[src/rtl/gio_intc.sv]
// gio_intc: edge-capturing, fixed-priority interrupt controller for the
// PicoBlaze port map, driving the single interrupt/interrupt_ack handshake.
// Ports:
//   clk, rst        clock and synchronous active-high reset
//   address         CPU port_id
//   value_in        CPU out_port data
//   wen, ren        CPU write/read strobes
//   irq_src         request lines, synchronous to clk
//   interrupt       request to CPU
//   interrupt_ack   CPU acknowledge
//   rd_data         registered read data for the input-port mux
module gio_intc #(
  parameter int          NSRC      = 4,
  parameter logic [7:0]  ADDR_MASK = 8'h10,
  parameter logic [7:0]  ADDR_PEND = 8'h11,
  parameter logic [7:0]  ADDR_VEC  = 8'h12,
  parameter logic [7:0]  ADDR_EOI  = 8'h13
) (
  input  logic            clk,
  input  logic            rst,
  input  logic [7:0]      address,
  input  logic [7:0]      value_in,
  input  logic            wen,
  input  logic            ren,
  input  logic [NSRC-1:0] irq_src,
  output logic            interrupt,
  input  logic            interrupt_ack,
  output logic [7:0]      rd_data
);

  typedef enum logic [1:0] {
    IDLE,
    ASSERT,
    SERVICE
  } state_t;

  state_t          r_state;
  state_t          w_state_nxt;
  logic [NSRC-1:0] r_mask;
  logic [NSRC-1:0] r_pend;
  logic [NSRC-1:0] r_src_d;
  logic [2:0]      r_active_id;

  logic [NSRC-1:0] w_edge;
  logic [NSRC-1:0] w_req;
  logic [NSRC-1:0] w_id_oh;
  logic [NSRC-1:0] w_clr;
  logic [NSRC-1:0] w_pend_nxt;
  logic [NSRC-1:0] w_mask_nxt;
  logic [2:0]      w_req_id;
  logic            w_wr_mask;
  logic            w_wr_pend;
  logic            w_wr_eoi;
  logic            w_eoi_clr;
  logic            w_rd_hit;
  logic [7:0]      w_rd_val;
  logic [7:0]      w_mask8;
  logic [7:0]      w_pend8;
  logic            w_unused;

  // value_in bits above NSRC are don't-care for every register
  assign w_unused  = &{1'b0, value_in};

  assign w_edge    = irq_src & ~r_src_d;
  assign w_req     = r_pend & r_mask;
  assign w_wr_mask = wen && (address == ADDR_MASK);
  assign w_wr_pend = wen && (address == ADDR_PEND);
  assign w_wr_eoi  = wen && (address == ADDR_EOI);
  assign w_eoi_clr = w_wr_eoi && (r_state == SERVICE);

  always_comb begin
    w_id_oh = '0;
    for (int i = 0; i < NSRC; i++)
      w_id_oh[i] = (r_active_id == 3'(i));
  end

  // Clears first, then new edges: a same-cycle edge wins over any clear
  assign w_clr = (w_wr_pend ? value_in[NSRC-1:0] : '0)
               | (w_eoi_clr ? w_id_oh : '0);
  assign w_pend_nxt = (r_pend & ~w_clr) | w_edge;
  assign w_mask_nxt = w_wr_mask ? value_in[NSRC-1:0] : r_mask;

  // Scan high to low so the lowest index ends up selected
  always_comb begin
    w_req_id = '0;
    for (int i = NSRC - 1; i >= 0; i--)
      if (w_req[i])
        w_req_id = 3'(i);
  end

  always_comb begin
    w_state_nxt = r_state;
    unique case (r_state)
      IDLE:
        if (|w_req)
          w_state_nxt = ASSERT;
      ASSERT:
        if (interrupt_ack)
          w_state_nxt = SERVICE;
        else if (~|(w_id_oh & w_mask_nxt & w_pend_nxt))
          w_state_nxt = IDLE;
      SERVICE:
        if (w_wr_eoi)
          w_state_nxt = IDLE;
      default:
        w_state_nxt = IDLE;
    endcase
  end

  always_comb begin
    w_mask8 = '0;
    w_pend8 = '0;
    w_mask8[NSRC-1:0] = r_mask;
    w_pend8[NSRC-1:0] = r_pend;
  end

  always_comb begin
    w_rd_hit = 1'b1;
    w_rd_val = rd_data;
    unique case (1'b1)
      (address == ADDR_MASK): w_rd_val = w_mask8;
      (address == ADDR_PEND): w_rd_val = w_pend8;
      (address == ADDR_VEC):
        w_rd_val = {(r_state != IDLE), 4'b0, r_active_id};
      default: w_rd_hit = 1'b0;
    endcase
  end

  always_ff @(posedge clk) begin
    if (rst) begin
      r_state     <= IDLE;
      r_mask      <= '0;
      r_pend      <= '0;
      r_src_d     <= '0;
      r_active_id <= '0;
      interrupt   <= 1'b0;
      rd_data     <= '0;
    end else begin
      r_state   <= w_state_nxt;
      r_mask    <= w_mask_nxt;
      r_pend    <= w_pend_nxt;
      r_src_d   <= irq_src;
      interrupt <= (w_state_nxt == ASSERT);
      if ((r_state == IDLE) && (|w_req))
        r_active_id <= w_req_id;
      if (ren && w_rd_hit)
        rd_data <= w_rd_val;
    end
  end

endmodule

[config.mk]
export PLATFORM = asap7
export DESIGN_NAME = gio_intc
export DESIGN_NICKNAME = d
export VERILOG_FILES = /design/src/rtl/gio_intc.sv
export SDC_FILE = /design/constraint.sdc
export NUM_CORES = 1
export LEC_CHECK = 0
export ABC_AREA = 1
export BUFFER_PORTS_ARGS = -buffer_cell BUFx2_ASAP7_75t_R
export CELL_PAD_IN_SITES_DETAIL_PLACEMENT = 1
export CELL_PAD_IN_SITES_GLOBAL_PLACEMENT = 2
export CORE_MARGIN = 3
export CORE_UTILIZATION = 35
export CORNER = BC
export CTS_CLUSTER_SIZE = 25
export DETAILED_ROUTE_END_ITERATION = 10
export GPL_ROUTABILITY_DRIVEN = 0
export PLACE_DENSITY_LB_ADDON = 0.1
export SLEW_MARGIN = 5
export SYNTH_ARGS = -nofsm -noshare
export SYNTH_HDL_FRONTEND = slang
export SYNTH_SLANG_ARGS = --single-unit
[constraint.sdc]
# times in ps, capacitances in fF
create_clock -name clk -period 350 [get_ports clk]
set_input_delay 17.5 -clock clk [delete_from_list [all_inputs] [get_ports clk]]
set_output_delay 17.5 -clock clk [all_outputs]
set_load 2 [all_outputs]
[asap7_excerpts/config.mk]
# Excerpt of asap7/config.mk
# A value set with ?= is a default, which the design's own settings replace.
export DONT_USE_CELLS          = *x1p*_ASAP7* *xp*_ASAP7*
export DONT_USE_CELLS          += SDF* ICG*
export IO_PLACER_H             ?= M4
export IO_PLACER_V             ?= M5
export MIN_ROUTING_LAYER       ?= M2
export MIN_CLK_ROUTING_LAYER   ?= M4
export MAX_ROUTING_LAYER       ?= M7
[asap7_excerpts/tech.lef]
# Excerpt of asap7/lef/asap7_tech_1x_201209.lef
LAYER M2
  TYPE ROUTING ;
  DIRECTION HORIZONTAL ;
  WIDTH 0.018 ;
  PITCH 0.045 0.036 ;
END M2
LAYER M3
  TYPE ROUTING ;
  DIRECTION VERTICAL ;
  PITCH 0.036 ;
  WIDTH 0.018 ;
END M3
LAYER M4
  TYPE ROUTING ;
  DIRECTION HORIZONTAL ;
  PITCH 0.048 ;
  WIDTH 0.024 ;
END M4
LAYER M5
  TYPE ROUTING ;
  DIRECTION VERTICAL ;
  PITCH 0.048 ;
  WIDTH 0.024 ;
END M5
LAYER M6
  TYPE ROUTING ;
  DIRECTION HORIZONTAL ;
  PITCH 0.064 ;
  WIDTH 0.032 ;
END M6
LAYER M7
  TYPE ROUTING ;
  DIRECTION VERTICAL ;
  PITCH 0.064 ;
  WIDTH 0.032 ;
  TYPE ROUTING ;
  DIRECTION VERTICAL ;
END M7
# Excerpt of asap7/lef/asap7sc7p5t_28_R_1x_220121a.lef
SITE asap7sc7p5t
  CLASS CORE ;
  SIZE 0.054 BY 0.270 ;
END asap7sc7p5t
[asap7_excerpts/setRC.tcl]
# Excerpt of asap7/setRC.tcl
# kohm/um and fF/um, for estimates until the routed wires are extracted.
set_layer_rc -layer M2 -resistance 4.62311E-02 -capacitance 1.84542E-01
set_layer_rc -layer M3 -resistance 3.63251E-02 -capacitance 1.53955E-01
set_layer_rc -layer M4 -resistance 2.03083E-02 -capacitance 1.89434E-01
set_layer_rc -layer M5 -resistance 1.93005E-02 -capacitance 1.71593E-01
set_layer_rc -layer M6 -resistance 1.18619E-02 -capacitance 1.76146E-01
set_layer_rc -layer M7 -resistance 1.25311E-02 -capacitance 1.47030E-01
set_wire_rc -signal -resistance 3.23151E-02 -capacitance 1.73323E-01
set_wire_rc -clock -resistance 5.13971E-02 -capacitance 1.44549E-01
[asap7_excerpts/cells.lib]
/* Parts of the Liberty data used for synthesis and timing (excerpt, values as in the source). It
   holds, for a selection of cell families, the type with the most instances after synthesis. It
   also covers part of the worst setup path after layout. Delay tables are given for some arcs of
   that path. Units and nominal conditions, the same in each file, are given once. Other cells,
   attributes and tables are omitted. */
/* asap7/lib/NLDM/asap7sc7p5t_AO_RVT_FF_nldm_211120.lib.gz */
library (asap7sc7p5t_AO_RVT_FF_nldm_211120) {
  delay_model : table_lookup;
  capacitive_load_unit (1,ff);
  leakage_power_unit : "1pW";
  time_unit : "1ps";
  voltage_unit : "1V";
  input_threshold_pct_fall : 50;
  input_threshold_pct_rise : 50;
  nom_temperature : 0;
  nom_voltage : 0.77;
  output_threshold_pct_fall : 50;
  output_threshold_pct_rise : 50;
  slew_lower_threshold_pct_fall : 10;
  slew_lower_threshold_pct_rise : 10;
  slew_upper_threshold_pct_fall : 90;
  slew_upper_threshold_pct_rise : 90;
  operating_conditions (PVT_0P77V_0C) {
    process : 1;
    temperature : 0;
    voltage : 0.77;
  }
  lu_table_template (delay_template_7x7_x1) {
    variable_1 : input_net_transition;
    variable_2 : total_output_net_capacitance;
  }
  cell (AOI21x1_ASAP7_75t_R) {
    area : 0.11664;
    pin (Y) {
      direction : output;
      function : "(!A1 * !B) + (!A2 * !B)";
      timing () {
        related_pin : "A2";
        timing_sense : negative_unate;
        timing_type : combinational;
        cell_rise (delay_template_7x7_x1) {
          index_1 ("5, 10, 20, 40, 80, 160, 320");
          index_2 ("0.36, 0.72, 1.44, 2.88, 5.76, 11.52, 23.04");
          values ( \
            "6.61904, 7.57595, 9.43794, 13.1391, 20.4504, 35.0378, 64.2007", \
            "7.76555, 8.77546, 10.6628, 14.3608, 21.6687, 36.3202, 65.4578", \
            "9.39493, 10.5845, 12.7651, 16.7629, 24.143, 38.7732, 67.8957", \
            "11.7534, 13.1869, 15.8286, 20.4805, 28.7235, 43.594, 72.5818", \
            "15.2158, 17.0023, 20.3459, 26.1667, 36.0269, 52.7429, 82.5106", \
            "20.6427, 22.9044, 27.1395, 34.3163, 46.5634, 66.3428, 100.886", \
            "29.273, 32.1719, 37.6842, 47.0505, 62.379, 87.3435, 128.041" \
          );
        }
      }
    }
    pin (A1) {
      direction : input;
      capacitance : 1.23979;
    }
    pin (A2) {
      direction : input;
      capacitance : 1.08977;
    }
    pin (B) {
      direction : input;
      capacitance : 1.24162;
    }
  }
}
/* asap7/lib/NLDM/asap7sc7p5t_INVBUF_RVT_FF_nldm_220122.lib.gz */
library (asap7sc7p5t_INVBUF_RVT_FF_nldm_211120) {
  lu_table_template (delay_template_7x7_x1) {
    variable_1 : input_net_transition;
    variable_2 : total_output_net_capacitance;
  }
  cell (INVx1_ASAP7_75t_R) {
    area : 0.04374;
    leakage_power () {
      value : 32.6162;
    }
    pin (Y) {
      direction : output;
      function : "!A";
      timing () {
        related_pin : "A";
        timing_sense : negative_unate;
        timing_type : combinational;
        cell_fall (delay_template_7x7_x1) {
          index_1 ("5, 10, 20, 40, 80, 160, 320");
          index_2 ("0.72, 1.44, 2.88, 5.76, 11.52, 23.04, 46.08");
          values ( \
            "4.69356, 6.37879, 9.72935, 16.3992, 29.7051, 56.2699, 109.458", \
            "5.91043, 7.93671, 11.3697, 17.9746, 31.2557, 57.8164, 110.967", \
            "7.4414, 10.1602, 14.3589, 21.2492, 34.4354, 61.0358, 114.182", \
            "9.35102, 13.0167, 18.6943, 27.2499, 40.9069, 67.4718, 120.526", \
            "11.6061, 16.525, 24.021, 35.6269, 53.035, 80.1167, 133.667", \
            "14.0438, 20.6049, 30.6629, 45.8437, 69.4384, 104.651, 159.314", \
            "15.9662, 24.7547, 38.2493, 58.9832, 90.5531, 137.12, 207.424" \
          );
        }
      }
    }
    pin (A) {
      direction : input;
      capacitance : 0.683716;
    }
  }
}
/* asap7/lib/NLDM/asap7sc7p5t_OA_RVT_FF_nldm_211120.lib.gz */
library (asap7sc7p5t_OA_RVT_FF_nldm_211120) {
  lu_table_template (delay_template_7x7_x1) {
    variable_1 : input_net_transition;
    variable_2 : total_output_net_capacitance;
  }
  cell (OAI21x1_ASAP7_75t_R) {
    area : 0.11664;
    pin (Y) {
      direction : output;
      function : "(!A1 * !A2) + (!B)";
      timing () {
        related_pin : "A2";
        timing_sense : negative_unate;
        timing_type : combinational;
        cell_rise (delay_template_7x7_x1) {
          index_1 ("5, 10, 20, 40, 80, 160, 320");
          index_2 ("0.72, 1.44, 2.88, 5.76, 11.52, 23.04, 46.08");
          values ( \
            "7.62249, 9.5004, 13.1941, 20.5259, 35.1274, 64.3086, 122.646", \
            "8.79694, 10.7015, 14.4116, 21.754, 36.3768, 65.5727, 123.861", \
            "10.6223, 12.7978, 16.8088, 24.1873, 38.8103, 68.0325, 126.366", \
            "13.2696, 15.9262, 20.5735, 28.794, 43.4584, 72.717, 131.206", \
            "17.2274, 20.5181, 26.2519, 36.0986, 52.9224, 82.4706, 140.835", \
            "23.354, 27.4966, 34.5892, 46.7621, 66.4664, 100.974, 160.968", \
            "32.9131, 38.2257, 47.4283, 62.7154, 87.3468, 128.026, 197.173" \
          );
        }
      }
    }
    pin (A1) {
      direction : input;
      capacitance : 1.23921;
    }
    pin (A2) {
      direction : input;
      capacitance : 1.07892;
    }
    pin (B) {
      direction : input;
      capacitance : 1.37889;
    }
  }
}
/* asap7/lib/NLDM/asap7sc7p5t_SIMPLE_RVT_FF_nldm_211120.lib.gz */
library (asap7sc7p5t_SIMPLE_RVT_FF_nldm_250407) {
  cell (AND2x2_ASAP7_75t_R) {
    area : 0.08748;
    cell_leakage_power : 91.3895;
    leakage_power () {
      value : 91.3895;
    }
    pin (Y) {
      direction : output;
      function : "(A * B)";
    }
    pin (A) {
      direction : input;
      capacitance : 0.565527;
    }
    pin (B) {
      direction : input;
      capacitance : 0.577011;
    }
  }
  cell (NAND2x1_ASAP7_75t_R) {
    area : 0.08748;
    cell_leakage_power : 73.0228;
    leakage_power () {
      value : 73.0228;
    }
    pin (Y) {
      direction : output;
      function : "(!A) + (!B)";
    }
    pin (A) {
      direction : input;
      capacitance : 1.07898;
    }
    pin (B) {
      direction : input;
      capacitance : 1.08055;
    }
  }
}
/* asap7/lib/NLDM/asap7sc7p5t_SEQ_RVT_FF_nldm_220123.lib */
library (asap7sc7p5t_SEQ_RVT_FF_nldm_220123) {
  cell (DFFHQNx1_ASAP7_75t_R) {
    area : 0.2916;
    leakage_power () {
      value : 150.698;
    }
    pin (QN) {
      direction : output;
      function : "IQN";
    }
    pin (CLK) {
      direction : input;
      capacitance : 0.52201;
    }
    pin (D) {
      direction : input;
      capacitance : 0.62135;
    }
    ff (IQN,IQNN) {
      clocked_on : "CLK";
      next_state : "!D";
    }
  }
}
# --- Cells and area after synthesis, for the excerpt's cell types ---
synth_cells_by_type:
  columns: ["cell", "count", "area_um2"]
  rows:
  - ["INVx1", 26, 1.137]
  - ["NAND2x1", 24, 2.100]
  - ["DFFHQNx1", 21, 6.124]
  - ["AND2x2", 12, 1.050]
  - ["OAI21x1", 11, 1.283]
  - ["AOI21x1", 10, 1.166]
  - ["other types (19)", 66, 7.961]
  - ["total", 170, 20.820]

# --- Slew, load and delay along the final worst setup path ---
# With extracted wires. A load is pins plus wire; the timer also models wire resistance, so a delay can differ from the table's value at that load.
layout_path_start:
  kind: "register to register"
  launch_clock_arrival_ps: 36.3
layout_path_arcs:
  columns: ["cell", "arc", "edges", "input_wire_delay_ps", "input_slew_ps", "load_cap_fF", "arc_delay_ps", "t_out_ps"]
  rows:
  - ["DFFHQNx1", "CLK to QN", "rise to rise", 0.0, 29.9, 5.23, 55.6, 91.9]
  - ["INVx1", "A to Y", "rise to fall", 0.6, 40.4, 3.33, 19.9, 112.4]
  - ["NAND2x1", "A to Y", "fall to rise", 0.5, 26.1, 3.19, 21.3, 134.3]
  - ["NOR3x1", "C to Y", "rise to fall", 0.4, 27.3, 1.12, 16.7, 151.4]
  - ["OAI21x1", "A2 to Y", "fall to rise", 0.1, 18.4, 1.83, 13.5, 165.0]
  - ["NAND2x1", "B to Y", "rise to fall", 0.1, 17.7, 1.25, 8.9, 174.0]
  - ["NAND2x1", "B to Y", "fall to rise", 0.1, 11.3, 1.67, 10.8, 185.0]
  - ["OAI21x1", "A2 to Y", "rise to fall", 0.3, 15.6, 1.16, 8.8, 194.0]
  - ["AOI21x1", "A2 to Y", "fall to rise", 0.1, 10.8, 0.78, 9.1, 203.1]
layout_path_end:
  arrival_ps: 203.2
  required_time_ps: 378.8
  path_slack_ps: 175.6

==> results_dict.tcl <==
set metrics [dict create \
    status "finished, final reports clean" \
    grt_max_degree 16 \
    final_nets 227 \
    cp_top_family "simple AND/OR/NAND/NOR gates" \
    drive_above_1_share_pct 40.3 \
    max_freq_mhz 5730 \
    synth_area_per_cell_um2 0.122 \
    synth_largest_area_cell "DFFHQNx1" \
    post-route-util_pct 44.2 \
    track_usage_pct 2.85 \
    powerDensity_nw_per_um2 7450 \
    coreArea_um2 55.9 \
    ctsResizeCount 0 \
    synth_compound_area_share_pct 24.1 \
    crit_path_frequent_cell "NAND2x1" \
    skew_ps 3.54 \
    drcViolationCount 0 \
    crit_required_ps 379 \
    cts_hold_buf 5 \
    leakage_nw 15.1 \
    path_cells "INVx1 -> NAND2x1 -> NOR3x1 -> OAI21x1 -> NAND2x1 -> NAND2x1 -> OAI21x1 -> AOI21x1" \
    rows 27 \
    die_w_um 13.7 \
    clkPwrFrac_pct 33.4 \
    rsz0062_at_grt "false" \
    hpwl_um 384 \
    root_buffer "BUFx2" \
    vias_per_cell 5.32 \
    yosys.cell_count.top_type "INVx1" \
    ant_nets 0 \
    initialDrtViolationCount 46 \
    worst_slew_pin_slew_ps 72.5 \
    finalMaxSlewViolations 0 \
    cts_buffers 3 \
    synth_comb_area_leader "simple AND/OR/NAND/NOR gates" \
    setup_slack_ps 176 \
    critPathMaxStageDelay_ps 56 \
    post-cts-setup-buffers 0 \
    hold_violations 0 \
    pwr-share-seq_pct 50.8 \
    switching_share_pct 26.9 \
    tritoncts "done" \
    yosys_warnings 1 \
    finalSetupTns_ps 0 \
    setup_viol 0 \
    synth_top_area_share_pct 29.4 \
    post-route-period-util_pct 49.8 \
    worstSetupEndpointType "flop" \
    synth_commonest_cells "INVx1 (26), NAND2x1 (24), DFFHQNx1 (21)" \
    worst_hold_path_type "input pin to flop" \
    area_delta_synth_final_pct 18.6 \
    antenna_cells 0 \
    wl_per_cell_um 1.70 \
    crit_fanout 4 \
    synth_area_leaders "DFFHQNx1 (29%), NAND2x1 (10%), OAI21x1 (6.2%)" \
    clock_sinks 21 \
    vdd_drop_max_v 0.00158 \
    critical_path_class "flop to flop" \
    grt_pass1_wl_um 696 \
    clkLatencyLatePin_ps 36 \
    async_flop_share_pct 0 \
    dp_slack_ps 175 \
    synth-xor-area-share_pct 0 \
    cts_max_path_buffers 2 \
    ys_seq_elements 21 \
    dieArea_um2 188 \
    path_buf_inv 1 \
    drt_first_pass_iters 4 \
    synth.cell_area_um2 20.8 \
    drt_wl_total_um 433 \
    crit_path_start_kind "flop" \
    post-route-min-period_ps 174 \
    p_int_mw 0.134 \
    yosysSeqAreaShare_pct 29.4 \
    grt_pass1_vias 1451 \
    io_pins 34 \
    slowest_stage "DFFHQNx1" \
    synth_simple_gate_area_share_pct 35.9 \
    power.switching_mw 0.0495 \
    io_buffers 26 \
    via_count 1356 \
    overflow 0 \
    cp.arrival_ps 203 \
    cap_viol_max_count 0 \
    synthDistinctLibCells 25 \
    fp.dieH_um 13.7 \
    postSynthCellCount 170 \
    htreeDepth 1 \
    slew_headroom_pct 77.3 \
    initial_core_util_pct 37.2 \
    ys.flop_type "DFFHQNx1" \
    clkTransAtPathRegs_ps 30 \
    synthAdderAreaFrac_pct 0 \
    pwr-share-comb_pct 15.8 \
]
[cell usage in the layout (no fill, tap or decap), drive strengths merged]
cell type and instances:
BUF 35, INV 34, NAND2 28, DFFHQN 21
AND2 12, OAI21 11, OA21 11, AOI21 10
NAND3 8, AO21 6, NOR2 6, NOR3 5
AO22 3, TIELO 3, AND3 3, OA211 2
OAI22 2, OR4 1
[worst min-delay path, stage by stage]
cell	delay, ps
BUFx2	10
BUFx2	13
AND2x2	13
[cell type report]
| cell class | count | area, um2 |
|---|---|---|
| Inverter | 34 | 1.65 |
| Clock buffer | 4 | 0.452 |
| Sequential cell | 21 | 6.12 |
| Fill cell | 391 | 31.2 |
| Multi-Input combinational cell | 108 | 12.5 |
| Tap cell | 54 | 1.57 |
| Tie cell | 3 | 0.131 |
| Timing Repair Buffer | 31 | 2.26 |
[final timing paths]
path / start / endpoint / slack, ps / depth (start not counted)
max: r_active_id[1] / r_state[0] / 176 / 8
min reg2reg: r_mask[3] / r_mask[3] / 51 / 2
min: irq_src[0] / r_src_d[0] / 3 / 3
max reg2reg: r_active_id[1] / r_state[0] / 176 / 8
[power groups by stage]
stage / logic [mW] / registers (mW) / clock network (mW)
after floorplan: 0.0200 / 0.0968 / 0
after global placement: 0.0276 / 0.0969 / 0
after detailed placement: 0.0280 / 0.0970 / 0
after CTS: 0.0292 / 0.0935 / 0.0628
after global routing: 0.0306 / 0.0936 / 0.0645
final: 0.0290 / 0.0935 / 0.0614
[cell families after synthesis]
family                 after synthesis
other                                1
AND/OR/NAND/NOR                     63
buffers and inverters               40
AO/OA/AOI/OAI                       45
flip-flops                          21
[sequential cells by signal, indices dropped and copies added, names as in the netlist]
name         count
r_active_id      2
r_mask           4
r_pend           4
r_src_d          4
r_state          2
rd_data          5
[through the flow]
stage                     area, um2  hold WS, ps  total power [mW]  cells
after floorplan                20.9         19.7             0.117    172
after global placement         23.9         32.9             0.125    246
after detailed placement       23.9         32.9             0.125    246
after CTS                      24.7         2.59             0.185    255
after global routing           24.7         2.53             0.189    255
final                          24.7         3.03             0.184    255
[per-layer routing]
layer	up-vias	global-route usage, %	wire length (um)
M7	-	0	0
M6	0	0	0
M5	0	1.00	16
M4	16	1.89	46
M3	43	5.39	198
M2	704	5.64	171
M1	593	-	-
No activity file was read; power rests on OpenSTA's default activity.
